===== config.mk =====
export PLATFORM = ihp-sg13g2
export DESIGN_NAME = sbox_array_pipe
export DESIGN_NICKNAME = d
export VERILOG_FILES = /design/src/rtl/sbox_array_pipe.sv
export SDC_FILE = /design/constraint.sdc
export NUM_CORES = 2
export LEC_CHECK = 0
export ABC_AREA = 1
export BUFFER_PORTS_ARGS = -buffer_cell sg13g2_buf_4
export CAP_MARGIN = 20
export CORE_UTILIZATION = 68
export CTS_BUF_LIST = sg13g2_buf_4 sg13g2_buf_8
export CTS_CLUSTER_SIZE = 5
export DETAILED_ROUTE_END_ITERATION = 16
export GPL_ROUTABILITY_DRIVEN = 0
export PLACE_DENSITY = 0.88
export SYNTH_ARGS = -nofsm -noshare
export SYNTH_HDL_FRONTEND = slang
export SYNTH_SLANG_ARGS = --single-unit

===== constraint.sdc =====
create_clock -name i_clock -period 3.56 [get_ports i_clock]
set_input_delay 0.356 -clock i_clock [delete_from_list [all_inputs] [get_ports i_clock]]
set_output_delay 0.356 -clock i_clock [all_outputs]
set_load 0.01 [all_outputs]

===== src/rtl/sbox_array_pipe.sv =====
// Multi-lane AES S-box / inverse S-box / raw GF(2^8) inverse using composite-field GF((2^4)^2) arithmetic.
// Latency 2 (+1 with CREATE_OUTPUT_REG) enabled cycles, 1 beat per enabled cycle; i_enable=0 freezes every stage.
module sbox_array_pipe #(
    parameter int NB_BYTE           = 8,
    parameter int N_LANES           = 16,
    parameter int NB_DATA           = N_LANES * NB_BYTE,
    parameter int CREATE_OUTPUT_REG = 0
) (
    input  logic               i_clock,
    input  logic               i_reset,
    input  logic               i_enable,
    input  logic               i_valid,
    input  logic [1:0]         i_mode,
    input  logic [NB_DATA-1:0] i_data,
    output logic               o_valid,
    output logic [1:0]         o_mode,
    output logic [NB_DATA-1:0] o_data
);

    function automatic logic [1:0] gf2_mul(input logic [1:0] a, input logic [1:0] b);
        return {(a[1] & b[1]) ^ (a[0] & b[1]) ^ (a[1] & b[0]), (a[1] & b[1]) ^ (a[0] & b[0])};
    endfunction

    // GF(2^4) built as GF(2^2)[x]/(x^2 + x + phi), phi = {10}
    function automatic logic [3:0] gf4_mul(input logic [3:0] a, input logic [3:0] b);
        logic [1:0] hh, hi, lo;
        hh = gf2_mul(a[3:2], b[3:2]);
        hi = hh ^ gf2_mul(a[3:2], b[1:0]) ^ gf2_mul(a[1:0], b[3:2]);
        lo = {hh[1] ^ hh[0], hh[1]} ^ gf2_mul(a[1:0], b[1:0]);
        return {hi, lo};
    endfunction

    function automatic logic [3:0] gf4_sq(input logic [3:0] q);
        return {q[3], q[3] ^ q[2], q[2] ^ q[1], q[3] ^ q[1] ^ q[0]};
    endfunction

    function automatic logic [3:0] gf4_lambda(input logic [3:0] q);
        return {q[2] ^ q[0], q[3] ^ q[2] ^ q[1] ^ q[0], q[3], q[2]};
    endfunction

    function automatic logic [3:0] gf4_inv(input logic [3:0] q);
        logic [3:0] r;
        r[3] = q[3] ^ (q[3] & q[2] & q[1]) ^ (q[3] & q[0]) ^ q[2];
        r[2] = (q[3] & q[2] & q[1]) ^ (q[3] & q[2] & q[0]) ^ (q[3] & q[0]) ^ q[2] ^ (q[2] & q[1]);
        r[1] = q[3] ^ (q[3] & q[2] & q[1]) ^ (q[3] & q[1] & q[0]) ^ q[2] ^ (q[2] & q[0]) ^ q[1];
        r[0] = (q[3] & q[2] & q[1]) ^ (q[3] & q[2] & q[0]) ^ (q[3] & q[1]) ^ (q[3] & q[1] & q[0])
             ^ (q[3] & q[0]) ^ q[2] ^ (q[2] & q[1]) ^ (q[2] & q[1] & q[0]) ^ q[1] ^ q[0];
        return r;
    endfunction

    function automatic logic [7:0] iso_map(input logic [7:0] q);
        logic [7:0] r;
        r[7] = q[7] ^ q[5];
        r[6] = q[7] ^ q[6] ^ q[4] ^ q[3] ^ q[2] ^ q[1];
        r[5] = q[7] ^ q[5] ^ q[3] ^ q[2];
        r[4] = q[7] ^ q[5] ^ q[3] ^ q[2] ^ q[1];
        r[3] = q[7] ^ q[6] ^ q[2] ^ q[1];
        r[2] = q[7] ^ q[4] ^ q[3] ^ q[2] ^ q[1];
        r[1] = q[6] ^ q[4] ^ q[1];
        r[0] = q[6] ^ q[1] ^ q[0];
        return r;
    endfunction

    function automatic logic [7:0] inv_iso_map(input logic [7:0] q);
        logic [7:0] r;
        r[7] = q[7] ^ q[6] ^ q[5] ^ q[1];
        r[6] = q[6] ^ q[2];
        r[5] = q[6] ^ q[5] ^ q[1];
        r[4] = q[6] ^ q[5] ^ q[4] ^ q[2] ^ q[1];
        r[3] = q[5] ^ q[4] ^ q[3] ^ q[2] ^ q[1];
        r[2] = q[7] ^ q[4] ^ q[3] ^ q[2] ^ q[1];
        r[1] = q[5] ^ q[4];
        r[0] = q[6] ^ q[5] ^ q[4] ^ q[2] ^ q[0];
        return r;
    endfunction

    function automatic logic [7:0] rotl(input logic [7:0] b, input int n);
        return (b << n) | (b >> (8 - n));
    endfunction

    function automatic logic [7:0] aff(input logic [7:0] b);
        return b ^ rotl(b, 1) ^ rotl(b, 2) ^ rotl(b, 3) ^ rotl(b, 4) ^ 8'h63;
    endfunction

    function automatic logic [7:0] inv_aff(input logic [7:0] b);
        return rotl(b, 1) ^ rotl(b, 3) ^ rotl(b, 6) ^ 8'h05;
    endfunction

    // Per lane: {h, h^l, h^2*lambda, (h^l)*l}; the inverse is h*d^-1 : (h^l)*d^-1 with d = h^2*lambda ^ (h^l)*l
    function automatic logic [15:0] stage0(input logic [1:0] mode, input logic [7:0] x);
        logic [7:0] m;
        logic [3:0] h, hl;
        m  = iso_map((mode == 2'b01) ? inv_aff(x) : x);
        h  = m[7:4];
        hl = m[7:4] ^ m[3:0];
        return {h, hl, gf4_lambda(gf4_sq(h)), gf4_mul(hl, m[3:0])};
    endfunction

    function automatic logic [7:0] stage1(input logic [15:0] v);
        logic [3:0] d_inv;
        d_inv = gf4_inv(v[7:4] ^ v[3:0]);
        return {gf4_mul(v[15:12], d_inv), gf4_mul(v[11:8], d_inv)};
    endfunction

    function automatic logic [7:0] stage2(input logic [1:0] mode, input logic [7:0] v);
        logic [7:0] y;
        y = inv_iso_map(v);
        return (mode == 2'b00) ? aff(y) : y;
    endfunction

    logic [N_LANES-1:0][15:0] s0_dat, r1_dat;
    logic [N_LANES-1:0][7:0]  s1_dat, r2_dat;
    logic [NB_DATA-1:0]       s2_dat;
    logic                     r1_vld, r2_vld;
    logic [1:0]               r1_mode, r2_mode;

    always_comb begin
        s0_dat = '0;
        s1_dat = '0;
        s2_dat = '0;
        for (int k = 0; k < N_LANES; k++) begin
            s0_dat[k]          = stage0(i_mode, i_data[8*k +: 8]);
            s1_dat[k]          = stage1(r1_dat[k]);
            s2_dat[8*k +: 8]   = stage2(r2_mode, r2_dat[k]);
        end
    end

    always_ff @(posedge i_clock) begin
        if (i_reset) begin
            r1_vld  <= 1'b0;
            r1_mode <= 2'b00;
            r1_dat  <= '0;
            r2_vld  <= 1'b0;
            r2_mode <= 2'b00;
            r2_dat  <= '0;
        end else if (i_enable) begin
            r1_vld  <= i_valid;
            r1_mode <= i_mode;
            r1_dat  <= s0_dat;
            r2_vld  <= r1_vld;
            r2_mode <= r1_mode;
            r2_dat  <= s1_dat;
        end
    end

    generate
        if (CREATE_OUTPUT_REG != 0) begin : g_out_reg
            logic               r3_vld;
            logic [1:0]         r3_mode;
            logic [NB_DATA-1:0] r3_dat;

            always_ff @(posedge i_clock) begin
                if (i_reset) begin
                    r3_vld  <= 1'b0;
                    r3_mode <= 2'b00;
                    r3_dat  <= '0;
                end else if (i_enable) begin
                    r3_vld  <= r2_vld;
                    r3_mode <= r2_mode;
                    r3_dat  <= r2_vld ? s2_dat : '0;
                end
            end

            assign o_valid = r3_vld;
            assign o_mode  = r3_mode;
            assign o_data  = r3_dat;
        end else begin : g_no_out_reg
            assign o_valid = r2_vld;
            assign o_mode  = r2_mode;
            assign o_data  = r2_vld ? s2_dat : '0;
        end
    endgenerate

endmodule


==> results.md <==
* Vias in the first global route at 38400
* Crit-path max FO at 8
* Startpoint types: input pin
* Largest net degree at the start of global routing at 17
* Max Slew Vio Count at 0
* Vias per cell at 5.77
* Cells after synthesis at 6251
* I/O Buffers at 264
* Vias at 39500
* Mapped Avg Cell Area at 11.9 sq um
* Post-DP HPWL at 117000 um
* Num tapcells at 0
* Post-synthesis sequential area ratio at 0.246
* Final nets at 6977
* Worst setup path category: input pin to register
* Global route overflow at 0
* DP Area at 79400 sq um
* # hold bufs at CTS at 0
* Die Y-Extent at 366 um
* Synth unique cells at 33
* Fmax at 350 MHz
* Setup TNS at 0 ns
* Row count at 87
* Final instance area at 81700 sq um
* Starting Density at 0.686
* R2R Path Start: r1_dat[69]
* Iteration count of the initial detailed-routing pass at 5
* CP required at 3.81 ns
* Fill cell count at 5318
* Synth Register Bits at 374
* Worst hold slack at 0.170 ns
* GR Metal4 Demand/Resource at 0.00361
* Setup-failing EPs final at 0
* Final period utilization at 0.804
* Syn. warnings at 1
* Overall Global Routing Usage at 0.137
* Clk sinks at 374
* RSZ-0062 raised after global routing: false
* Area grow syn2layout at 9.53%
* Violated checks: fanout limit
* Worst slew margin at 0.803
* Share of layout cells above drive strength 1 at 0.0628
* Wirelength per Cell at 20.9 um
* Setup Skew at 0.0185 ns
* Metal2 Track Usage GR at 0.329
* Core ar. at 109000 sq um
* Post-CTS sizing at 0
* Worst hold path class: input pin to register
* Count of final hold-check violations at 0
* Total routed wirelength at 143000 um
* Mapped Area at 74600 sq um
* Die width at 366 um
* DRT iter0 DRCs at 2181
* Clock Pin Slew Worst Setup and Hold Paths at 0.03 ns
* # DRC at 0
* Metal3 global-route usage at 0.224
* Clock buffer depth at 3
* Antenna cell count at 0
* Ports at 265
* Initial antenna violation count at 0
* CTS buffer count at 92
* Max-fanout violation count at 1
* Clk root buf: buf_8
* First-pass GRT wire length at 231000 um
* CP arrival at 3.11 ns
* Crit path capture type: register
* Max-cap violations at 0
* Min cycle time layout at 2.86 ns
* H-tree Lvls at 4
* Post-CTS setup repair buffer count at 0
* Leak Pwr at 2120 nW
* Hold Path Origin: i_reset
* Status: finished, violations left
* Critical Path Start: i_mode[0]
* PwrDens at 393 nW/um^2
* Measured slew at the worst slew-check pin at 0.494 ns
* GR peak layer: Metal2
* Max VDD drop at 15.7 mV
* Post-layout util at 0.751
* CTS tree: done
* Die Area at 134000 sq um
* Total power at 32.1 mW
* Antenna viol nets, final at 0
* Worst-Skew Late Latency at 0.38 ns
-- per-layer routing --
metal | vias up | wire length (um)
Metal1 | 20800 | -
Metal2 | 17500 | 73200
Metal3 | 1089 | 63900
Metal4 | 15 | 6010
Metal5 | - | 56
-- path summary, 6_finish.rpt --
| kind | to | slack, ns | cells after the start |
|---|---|---|---|
| max reg2reg | r2_dat[35] | 1.63 | 10 |
| max | r1_dat[67] | 0.70 | 19 |
| min reg2reg | o_mode[1] | 0.30 | 2 |
| min | r1_dat[245] | 0.17 | 2 |
-- flip-flops by register name (all words and copies together) (netlist names) --
name / flops
o_valid: 1
r1_mode: 2
o_mode: 2
r2_dat: 128
r1_vld: 1
r1_dat: 240
-- cell usage after synthesis --
master	count	area (sq um)
nand3b_1	7	88.9
and2_1	2	18.1
inv_1	554	3020
buf_2	46	417
nand2b_2	1	14.5
inv_2	3	21.8
buf_8	15	354
inv_8	1	18.1
nor3_1	64	581
a21o_1	5	63.5
o21ai_1	719	6520
dfrbpq_1	374	18300
nand3_1	164	1490
a21oi_2	20	290
nor2_1	574	4170
buf_4	9	131
tiehi	1	7.26
a21oi_1	690	6260
xnor2_1	1060	15400
nand2b_1	56	508
nand4_1	3	32.7
nand2_2	29	316
xor2_1	323	4690
buf_16	9	408
or2_1	9	81.6
a221oi_1	5	72.6
a22oi_1	10	108
nor2b_1	62	562
nand2_1	1021	7410
mux2_1	12	218
buf_1	380	2760
and3_1	17	216
nor2b_2	6	76.2
-- metrics by stage --
step           setup slack (ns)  instances
2_1_floorplan              1.36       6624
3_3_place_gp              0.512       6749
3_5_place_dp              0.335       6749
4_1_cts                   0.758       6847
5_1_grt                   0.484       6847
6_report                  0.699       6847
-- worst max-delay path, cell delays in order --
cell and delay [ns]:
buf_4 0.07, nor2b_2 0.23, buf_2 0.25, buf_1 0.20, buf_1 0.16, buf_1 0.17
buf_1 0.15, nor2_1 0.06, a21oi_1 0.15, xor2_1 0.18, nand2_1 0.10, nand2_1 0.10
nand2_1 0.12, nand2_1 0.15, nand2_1 0.09, xnor2_1 0.23, xnor2_1 0.15, or2_1 0.12
a21oi_1 0.06
-- logic make-up (layout without fill, tap and decap cells) --
kind of cell | Yosys count | count (layout) | synth area share
other | 1 | 374 | 0.0000973
AOI/OAI and AO/OA | 1449 | 1449 | 0.178
DFF | 374 | 374 | 0.246
muxes | 12 | 12 | 0.00292
and+or+nand+nor | 2015 | 2015 | 0.209
xor gates and xnor gates | 1383 | 1383 | 0.269
buffers and inverters | 1017 | 1240 | 0.0955
-- power by group --
part           total, mW  internal, mW  switching [mW]
registers           7.79          7.14           0.652
clock network       3.27          1.99            1.28
logic               21.0          8.54            12.5
-- placed cells by master, fill, tap and decap left out, types with 97 or more instances in the layout --
| master | n |
|---|---|
| tiehi | 374 |
| inv_1 | 555 |
| buf_4 | 265 |
| nor2_1 | 574 |
| dfrbpq_1 | 374 |
| o21ai_1 | 719 |
| buf_8 | 97 |
| nand2_1 | 1021 |
| a21oi_1 | 690 |
| buf_1 | 311 |
| xor2_1 | 323 |
| xnor2_1 | 1060 |
| nand3_1 | 164 |
-- cell type report --
class,count,area [sq um],area share
Sequential cell,374,18300,0.224
Multi-Input combinational cell,4859,49200,0.602
Inverter,558,3060,0.0374
Timing Repair Buffer,584,6180,0.0756
Clock buffer,97,2290,0.0280
Tie cell,374,2710,0.0332
Clock inverter,1,5.44,0.0000666
Power figures use the tool's default switching activity.
